<file path="src/rtl/mux_rr_arbiter.sv">
// ---------------------------------------------------------------------------
// mux_rr_arbiter
//
// Round-robin arbiter in front of a shared N:1 data mux. Each requester holds
// the mux for a whole burst (terminated by its last flag) under valid/ready
// handshakes. The granted requester's beats go through a single registered
// output stage that supports downstream backpressure at full throughput.
//
// Optional feature macro: MUX_ARB_TIMEOUT_EN
//   defined   -> a grant is force-released after MAX_HOLD accepted beats
//                (outLast forced on that beat, outTimeout pulses)
//   undefined -> bursts are unbounded, outTimeout is constant 0
//
// Ports:
//   inClk       clock, rising edge
//   inRst       synchronous reset, active high
//   inValid     per-requester beat valid                 [N_REQ]
//   inData      requester k in bits [k*DATA_W +: DATA_W] [N_REQ*DATA_W]
//   inLast      per-requester end-of-burst, qualified by inValid
//   outReady    per-requester ready, at most one bit high
//   outValid    output beat valid
//   outData     output beat data                         [DATA_W]
//   outLast     end of burst on the output
//   outSrc      requester index of the current output beat [SEL_W]
//   inReady     downstream ready
//   outBusy     high while a grant is held (state LOCK)
//   outTimeout  one-cycle pulse on a forced release
// ---------------------------------------------------------------------------
module mux_rr_arbiter #(
    parameter int N_REQ  = 4,
    parameter int DATA_W = 4,
`ifdef MUX_ARB_TIMEOUT_EN
    parameter int MAX_HOLD = 16,
`endif
    localparam int SEL_W = $clog2(N_REQ)
) (
    input  logic                      inClk,
    input  logic                      inRst,
    input  logic [N_REQ-1:0]          inValid,
    input  logic [N_REQ*DATA_W-1:0]   inData,
    input  logic [N_REQ-1:0]          inLast,
    output logic [N_REQ-1:0]          outReady,
    output logic                      outValid,
    output logic [DATA_W-1:0]         outData,
    output logic                      outLast,
    output logic [SEL_W-1:0]          outSrc,
    input  logic                      inReady,
    output logic                      outBusy,
    output logic                      outTimeout
);

    typedef enum logic {
        IDLE = 1'b0,
        LOCK = 1'b1
    } state_t;

    state_t             state_q, state_d;
    logic [SEL_W-1:0]   g_q, g_d;
    logic [SEL_W-1:0]   ptr_q, ptr_d;

    logic               out_valid_q, out_valid_d;
    logic [DATA_W-1:0]  out_data_q, out_data_d;
    logic               out_last_q, out_last_d;
    logic [SEL_W-1:0]   out_src_q, out_src_d;
    logic               out_timeout_q, out_timeout_d;

    // Per-requester data slices: the shared N:1 mux is a plain index into this.
    logic [DATA_W-1:0]  data_slice [N_REQ];

    for (genvar gi = 0; gi < N_REQ; gi++) begin : g_slice
        assign data_slice[gi] = inData[gi*DATA_W +: DATA_W];
    end

    // The output register can take a new beat when it is empty or draining now.
    logic stage_free;
    logic accept;
    logic beat_last;
    logic force_rel;
    logic end_burst;

    assign stage_free = !out_valid_q || inReady;
    assign accept     = (state_q == LOCK) && stage_free && inValid[g_q];
    assign beat_last  = inLast[g_q];

    for (genvar gi = 0; gi < N_REQ; gi++) begin : g_ready
        assign outReady[gi] = (state_q == LOCK) && (g_q == SEL_W'(gi)) && stage_free;
    end

`ifdef MUX_ARB_TIMEOUT_EN
    localparam int CNT_W = $clog2(MAX_HOLD + 1);

    logic [CNT_W-1:0] hold_cnt_q, hold_cnt_d;
    logic             hold_hit;

    // hold_cnt counts beats already accepted in this grant, so the beat being
    // accepted while it equals MAX_HOLD-1 is the MAX_HOLD-th one.
    assign hold_hit  = (hold_cnt_q == CNT_W'(MAX_HOLD - 1));
    assign force_rel = accept && hold_hit && !beat_last;
    assign end_burst = accept && (beat_last || hold_hit);
`else
    assign force_rel = 1'b0;
    assign end_burst = accept && beat_last;
`endif

    // Round-robin search: first requester with inValid set, starting just
    // after the last granted index. The ptr itself is tried last (i = N_REQ
    // wraps back to ptr because N_REQ is a power of two).
    logic [SEL_W-1:0] arb_idx;
    logic             arb_found;
    logic [SEL_W-1:0] cand;

    always_comb begin
        arb_idx   = ptr_q;
        arb_found = 1'b0;
        cand      = '0;
        for (int i = 1; i <= N_REQ; i++) begin
            cand = ptr_q + SEL_W'(i);
            if (!arb_found && inValid[cand]) begin
                arb_idx   = cand;
                arb_found = 1'b1;
            end
        end
    end

    always_comb begin
        state_d       = state_q;
        g_d           = g_q;
        ptr_d         = ptr_q;
        out_valid_d   = out_valid_q;
        out_data_d    = out_data_q;
        out_last_d    = out_last_q;
        out_src_d     = out_src_q;
        out_timeout_d = force_rel;
`ifdef MUX_ARB_TIMEOUT_EN
        hold_cnt_d    = hold_cnt_q;
`endif

        case (state_q)
            IDLE: begin
                if (|inValid) begin
                    state_d = LOCK;
                    g_d     = arb_idx;
`ifdef MUX_ARB_TIMEOUT_EN
                    hold_cnt_d = '0;
`endif
                end
            end
            LOCK: begin
                if (accept) begin
`ifdef MUX_ARB_TIMEOUT_EN
                    hold_cnt_d = hold_cnt_q + CNT_W'(1);
`endif
                    if (end_burst) begin
                        state_d = IDLE;
                        ptr_d   = g_q;
                    end
                end
            end
            default: state_d = IDLE;
        endcase

        // Load has priority over drain so a simultaneous drain+load keeps
        // outValid high with the new beat (no bubble).
        if (accept) begin
            out_valid_d = 1'b1;
            out_data_d  = data_slice[g_q];
            out_last_d  = beat_last || force_rel;
            out_src_d   = g_q;
        end else if (inReady) begin
            out_valid_d = 1'b0;
        end
    end

    always_ff @(posedge inClk) begin
        if (inRst) begin
            state_q       <= IDLE;
            g_q           <= '0;
            ptr_q         <= SEL_W'(N_REQ - 1);
            out_valid_q   <= 1'b0;
            out_data_q    <= '0;
            out_last_q    <= 1'b0;
            out_src_q     <= '0;
            out_timeout_q <= 1'b0;
`ifdef MUX_ARB_TIMEOUT_EN
            hold_cnt_q    <= '0;
`endif
        end else begin
            state_q       <= state_d;
            g_q           <= g_d;
            ptr_q         <= ptr_d;
            out_valid_q   <= out_valid_d;
            out_data_q    <= out_data_d;
            out_last_q    <= out_last_d;
            out_src_q     <= out_src_d;
            out_timeout_q <= out_timeout_d;
`ifdef MUX_ARB_TIMEOUT_EN
            hold_cnt_q    <= hold_cnt_d;
`endif
        end
    end

    assign outValid   = out_valid_q;
    assign outData    = out_data_q;
    assign outLast    = out_last_q;
    assign outSrc     = out_src_q;
    assign outBusy    = (state_q == LOCK);
    assign outTimeout = out_timeout_q;

endmodule

</file>
<file path="config.mk">
export PLATFORM = asap7
export DESIGN_NAME = mux_rr_arbiter
export DESIGN_NICKNAME = d
export VERILOG_FILES = /design/src/rtl/mux_rr_arbiter.sv
export SDC_FILE = /design/constraint.sdc
export NUM_CORES = 1
export LEC_CHECK = 0
export BUFFER_PORTS_ARGS = -buffer_cell BUFx4_ASAP7_75t_R
export CELL_PAD_IN_SITES_DETAIL_PLACEMENT = 1
export CELL_PAD_IN_SITES_GLOBAL_PLACEMENT = 2
export CORE_MARGIN = 1
export CORE_UTILIZATION = 29
export CORNER = TC
export DETAILED_ROUTE_END_ITERATION = 10
export PLACE_DENSITY = 0.84
export SETUP_SLACK_MARGIN = 5.0
export SLEW_MARGIN = 10
export SYNTH_ARGS = -nofsm -noshare
export SYNTH_HDL_FRONTEND = slang
export SYNTH_SLANG_ARGS = --single-unit
</file>
<file path="constraint.sdc">
# times in ps, capacitances in fF
create_clock -name inClk -period 300 [get_ports inClk]
set_input_delay 15 -clock inClk [delete_from_list [all_inputs] [get_ports inClk]]
set_output_delay 15 -clock inClk [all_outputs]
set_load 10 [all_outputs]
</file>
==> results.py, run 1 <==
metrics = {
    "sta": {
        "fin_hold_ws_ps": 5.513,
        "relSlewSlack": 0.6978,
        "finalCriticalPeriod_ps": 268.6,
        "worst_pin_slew_ps": 96.71,
        "period_share": 0.8952,
        "hold_viol_final": 0,
        "fmax_mhz": 3724,
        "setup_viol": 0,
        "grt_setup_unrepaired": "no",
        "finalSetupTns_ps": 0,
        "clock_skew_ps": 3.486,
        "slew_violations": 0,
    },
    "setup_path": {
        "crit_end": "ptr_q[0]",
        "ff2ff_path_depth": 6,
        "crit_required_ps": 338,
        "slowest_stage": "DFFHQNx1",
        "r2r-end": "ptr_q[0]",
        "crit_type": "register to register",
        "worstReg2RegStart": "g_q[0]",
        "slowest_delay_ps": 77,
        "worstPathMaxFanout": 14,
        "crit_chain": "BUFx3, NAND2x1, OA211x2, AO21x1, OR4x1, OA21x2",
        "critPathTopFamily": "compound AO/OA/AOI/OAI gates",
        "cp-start-kind": "register",
        "r2r_slack_ps": 31,
        "crit_cells": 6,
        "cp_data_arrival_time_ps": 306,
        "crit_buf_inv": 1,
        "end_kind": "register",
        "critPathLaunch": "g_q[0]",
    },
    "floorplan": {
        "core_um2": 47.02,
        "start_util": 0.3048,
        "io_pins": 41,
        "die-height_um": 9.030,
        "die-area_um2": 81.54,
        "rows": 25,
        "die_w_um": 9.030,
    },
    "pwr": {
        "powerDensity_nw_per_um2": 9556,
        "internal_power_mw": 0.1161,
        "p_seq_frac": 0.356,
        "p_leak_nw": 17.99,
        "pwr-share-clk": 0.161,
        "power.switching_mw": 0.06907,
        "switching_share": 0.3730,
        "combPwrFrac": 0.482,
        "peakVddDrop_mv": 2.177,
    },
    "layout": {
        "layout.nets": 194,
        "multi_input_area_um2": 8.529,
        "fill_cells": 337,
        "seq_area_um2": 3.791,
        "syn_to_final_growth_pct": 35.20,
        "antenna_cells": 0,
        "instances_no_fill": 216,
        "drive_gt1_frac": 0.5181,
    },
    "grt": {
        "grt.total_usage": 0.05414,
        "grt_max_degree": 18,
        "grt_pass1_vias": 1260,
        "overflow": 0,
        "grt_pass1_wl_um": 554,
    },
    "route": {
        "vias": 1219,
        "drt_iter0_markers": 26,
        "firstDrtPassIters": 2,
        "routedWlPerCell_um": 1.556,
        "drc": 0,
        "wl_um": 336,
        "via_per_inst": 5.644,
        "drtAntennaViolNets": 0,
    },
    "clocking": {
        "cts_tree": "built",
        "clk_latency_ps": 41,
        "cts_resized": 0,
        "h-tree-depth": 1,
        "hold_buffers": 1,
        "clkTransAtPathRegs_ps": 25,
        "cts_buffers": 3,
        "cts_root_buffer": "BUFx2",
        "clockBufferDepth": 2,
        "clock_sinks": 13,
        "post_cts.repair.setup_buffers": 0,
    },
    "logic_synthesis": {
        "syn_inst": 127,
        "synthesis.nets": 154,
        "synthTopCellsByArea": "DFFHQNx1 26%, AO21x1 8.5%, OA211x2 8.1%",
        "synth-seq-area-share": 0.2645,
        "synth_cell_types": 28,
        "yosysTopAreaCell": "DFFHQNx1",
        "synth-warning-count": 1,
        "netlist_area_um2": 14.33,
        "synth.ff_latch_count": 13,
        "syn-mean-instance-area_um2": 0.1129,
        "synth.top_cell.area_share": 0.2645,
    },
    "place": {
        "port_buffers": 39,
        "routabilityCongestion": 0.4738,
        "dp_cells": 211,
        "dpl.hpwl_um": 287.3,
    },
    "outcome": {
        "status": "finished clean",
    },
    "flow_run": {
        "cap_violations": 0,
    },
    "min_path": {
        "hp-class": "input pin to register",
    },
}
-- placed cells by master, fill, tap and decap left out, drive strengths merged --
cell type / count
NOR2: 4
AOI211: 1
AO221: 2
AND3: 4
AO32: 1
AOI21: 2
OAI21: 1
OR3: 5
OR4: 3
INV: 20
NAND2: 13
OR2: 5
AO21: 14
BUF: 47
AO33: 1
DFFHQN: 13
TIELO: 1
OA21: 9
AND2: 10
OA211: 10
-- per-layer routing --
layer	GRT usage	routed length (um)	vias up
M1	-	-	504
M2	0.1108	129	622
M3	0.1108	165	63
M4	0.01979	18	30
M5	0.02126	24	0
M6	0	0	0
M7	0	0	-
-- layout make-up --
| cell class | instances | area share |
|---|---|---|
| multi-input cells | 85 | 0.4402 |
| repair buffers | 43 | 0.2227 |
| flip-flops and latches | 13 | 0.1956 |
| well taps | 50 | 0.07524 |
| inverters | 20 | 0.04891 |
| clock buffers | 4 | 0.01505 |
| tie cells | 1 | 0.002257 |
-- worst min path at each step --
stage          depth (start not counted)  start  slack (ps)      end
2_1_floorplan                          1  inRst          10  outBusy
3_3_place_gp                           2  inRst          39  outBusy
3_5_place_dp                           2  inRst          39  outBusy
4_1_cts                                3  inRst           5  outBusy
5_1_grt                                3  inRst           4  outBusy
6_report                               3  inRst           6  outBusy
-- state kept, by name, summed over array words and instances (netlist names) --
name	count
outData	4
g_q	2
outSrc	2
ptr_q	2
outBusy	1
outLast	1
outValid	1
-- logic make-up (layout without fill, tap and decap cells) --
family / after synthesis / after routing / share of synthesized area
buf+inv: 28 / 67 / 0.1373
simple gates: 44 / 44 / 0.2889
flops: 13 / 13 / 0.2645
other cells: 1 / 1 / 0.003052
compound gates: 41 / 41 / 0.3062
-- worst register-to-register path: cells and delay by family (launching register included) --
family | cells | stage delay [ps]
AND/OR/NAND/NOR | 2 | 56
flip-flops | 1 | 77
AO/OA/AOI/OAI | 3 | 91
buffers and inverters | 1 | 40
-- cell usage after synthesis --
master / instances
INVx1: 19
AO21x1: 14
DFFHQNx1: 13
NAND2x1: 12
AND2x2: 10
OA211x2: 10
OA21x2: 9
OR3x1: 5
OR2x4: 4
AND3x1: 3
BUFx6f: 3
NOR2x1: 3
OR4x1: 3
AO221x1: 2
AOI21x1: 2
BUFx2: 2
BUFx3: 2
AND3x2: 1
AO32x1: 1
AO33x2: 1
AOI211x1: 1
BUFx12f: 1
INVx6: 1
NAND2x2: 1
NOR2x2: 1
OAI21x1: 1
OR2x2: 1
TIELOx1: 1
-- power by group through the flow --
stage | sequential (mW) | combinational, mW | clock (mW)
final | 0.0660 | 0.0893 | 0.0299
after global routing | 0.0665 | 0.0933 | 0.0328
after CTS | 0.0660 | 0.0902 | 0.0310
after detailed placement | 0.0682 | 0.0898 | 0
after global placement | 0.0681 | 0.0888 | 0
after floorplan | 0.0664 | 0.0728 | 0
-- stage by stage --
step / power [mW] / utilization / setup slack (ps) / cell area [um2]
after floorplan: 0.1391 / - / 46.53 / 14.33
after global placement: 0.1569 / 0.4043 / 40.03 / 19.01
after detailed placement: 0.1580 / 0.4043 / 36.68 / 19.01
after CTS: 0.1873 / 0.4121 / 30.57 / 19.38
after global routing: 0.1926 / 0.4121 / 17.48 / 19.38
final: 0.1852 / 0.4121 / 31.44 / 19.38
Note: power is estimated with default switching activity, not from simulation.
==> run 2: changes to the inputs <==
Settings changed: HOLD_SLACK_MARGIN set to 6.0.
==> run 2 against run 1 <==
  * Sequential share of layout area decreased by 0.15 points
  * Die area unchanged
  * Non-clock buffer count grew 2
  * Final cell count grew 0.93%
  * Power increased by 0.29%
  * Global-route usage is essentially flat
  * Sequential power hardly changed
  * Via count is 1.5% higher
  * Cell area is 0.75% higher
  * Combinational power rose by 0.6%
  * Critical endpoint unchanged
==> results.py, run 2 (synthesized netlist as in run 1, its figures left out) <==
metrics = {
    "outcome": {
        "status": "finished clean",
    },
    "pwr": {
        "peakVddDrop_mv": 2.181,
        "p_leak_nw": 18.13,
        "powerDensity_nw_per_um2": 9512,
    },
    "setup_path": {
        "end_kind": "register",
        "crit_type": "register to register",
        "cp-start-kind": "register",
        "crit_buf_inv": 1,
        "worstReg2RegStart": "g_q[0]",
        "crit_chain": "BUFx3, NAND2x1, OA211x2, AO21x1, OR4x1, OA21x2",
        "r2r-end": "ptr_q[0]",
        "worstPathMaxFanout": 14,
        "ff2ff_path_depth": 6,
        "crit_required_ps": 338,
        "r2r_slack_ps": 33,
        "slowest_delay_ps": 77,
        "slowest_stage": "DFFHQNx1",
        "critPathTopFamily": "compound AO/OA/AOI/OAI gates",
        "cp_data_arrival_time_ps": 305,
    },
    "place": {
        "routabilityCongestion": 0.4738,
        "port_buffers": 39,
        "dpl.hpwl_um": 287.3,
        "dp_cells": 211,
    },
    "sta": {
        "grt_setup_unrepaired": "no",
        "worst_pin_slew_ps": 96.83,
        "clock_skew_ps": 3.302,
        "slew_violations": 0,
        "finalCriticalPeriod_ps": 267.3,
        "period_share": 0.8910,
        "fmax_mhz": 3741,
        "finalSetupTns_ps": 0,
        "setup_viol": 0,
        "relSlewSlack": 0.6974,
        "hold_viol_final": 0,
    },
    "clocking": {
        "clk_latency_ps": 41,
        "clock_sinks": 13,
        "h-tree-depth": 1,
        "cts_buffers": 3,
        "hold_buffers": 3,
        "cts_resized": 0,
        "clkTransAtPathRegs_ps": 25,
        "cts_root_buffer": "BUFx2",
        "clockBufferDepth": 2,
        "cts_tree": "built",
        "post_cts.repair.setup_buffers": 0,
    },
    "route": {
        "wl_um": 339,
        "wl_m4_um": 16,
        "via_per_inst": 5.674,
        "drtAntennaViolNets": 0,
        "drt_iter0_markers": 29,
        "routedWlPerCell_um": 1.555,
        "firstDrtPassIters": 3,
        "vias": 1237,
        "drc": 0,
        "wl_m3_um": 167,
        "wl_m2_um": 130,
        "routed.top_layer": "M5",
    },
    "layout": {
        "final_common_cell": "BUFx4",
        "drive_gt1_frac": 0.5238,
        "largest_register_ffs": 4,
        "layout.nets": 196,
        "final_cell_mix": "39 x BUFx4, 19 x INVx1, 14 x AO21x1",
        "instances_no_fill": 218,
        "antenna_cells": 0,
        "syn_to_final_growth_pct": 36.22,
    },
    "min_path": {
        "whs_path_depth": 3,
        "holdCritStartpoint": "inRst",
        "holdPathEnd": "outValid",
        "hp-class": "input pin to register",
    },
    "floorplan": {
        "die-height_um": 9.030,
        "die_w_um": 9.030,
        "die-area_um2": 81.54,
        "rows": 25,
        "core_um2": 47.02,
        "start_util": 0.3048,
        "io_pins": 41,
    },
    "grt": {
        "grt_pass1_vias": 1271,
        "grt_max_degree": 18,
        "grt.total_usage": 0.05441,
        "overflow": 0,
        "grt_pass1_wl_um": 556,
    },
    "flow_run": {
        "cap_violations": 0,
    },
}
run 2: cell types whose count changed in the layout (fill, tap and decap cells not counted):
cell,delta
BUFx2,+2
run 2: stage by stage:
| stage | hold slack [ps] | instance area, um2 | power, mW | utilization | setup WS (ps) |
|---|---|---|---|---|---|
| after floorplan | 9.709 | 14.33 | 0.1391 | - | 46.53 |
| after global placement | 39.36 | 19.01 | 0.1569 | 0.4043 | 40.03 |
| after detailed placement | 38.87 | 19.01 | 0.1580 | 0.4043 | 36.68 |
| after CTS | 7.791 | 19.52 | 0.1878 | 0.4152 | 30.57 |
| after global routing | 7.573 | 19.52 | 0.1930 | 0.4152 | 17.48 |
| final | 9.157 | 19.52 | 0.1857 | 0.4152 | 32.71 |
run 2: layer usage:
layer	vias up	GRT usage
M7	-	0
M6	0	0
M5	0	0.02126
M4	30	0.01979
M3	59	0.1136
M2	640	0.1089
M1	508	-
run 2: worst reg2reg max path, delay by kind of cell, from the launching register on:
kind / cells / stage delay, ps
compound gates: 3 / 91
simple gates: 2 / 56
flops: 1 / 77
buf+inv: 1 / 40
run 2: area by class of cell:
cell class / instances / area, um2
fillers: 339 / 27.50
multi-input cells: 85 / 8.529
repair buffers: 45 / 4.461
flip-flops and latches: 13 / 3.791
well taps: 50 / 1.458
inverters: 20 / 0.9477
clock buffers: 4 / 0.2916
tie cells: 1 / 0.04374
run 2: power breakdown:
part,switching (mW),total [mW],internal (mW)
Combinational,0.0465,0.0898,0.0433
Clock,0.0164,0.0299,0.0135
Sequential,0.00640,0.0660,0.0596
Total,0.0693,0.186,0.116
run 2: worst max-delay path by stage:
stage / from / end / slack [ps] / cells after the start
2_1_floorplan: g_q[0] / outSrc[1] / 47 / 8
3_3_place_gp: g_q[0] / ptr_q[0] / 40 / 6
3_5_place_dp: g_q[0] / ptr_q[0] / 37 / 6
4_1_cts: g_q[0] / outReady[1] / 31 / 3
5_1_grt: g_q[0] / outReady[1] / 17 / 3
6_report: g_q[0] / ptr_q[0] / 33 / 6
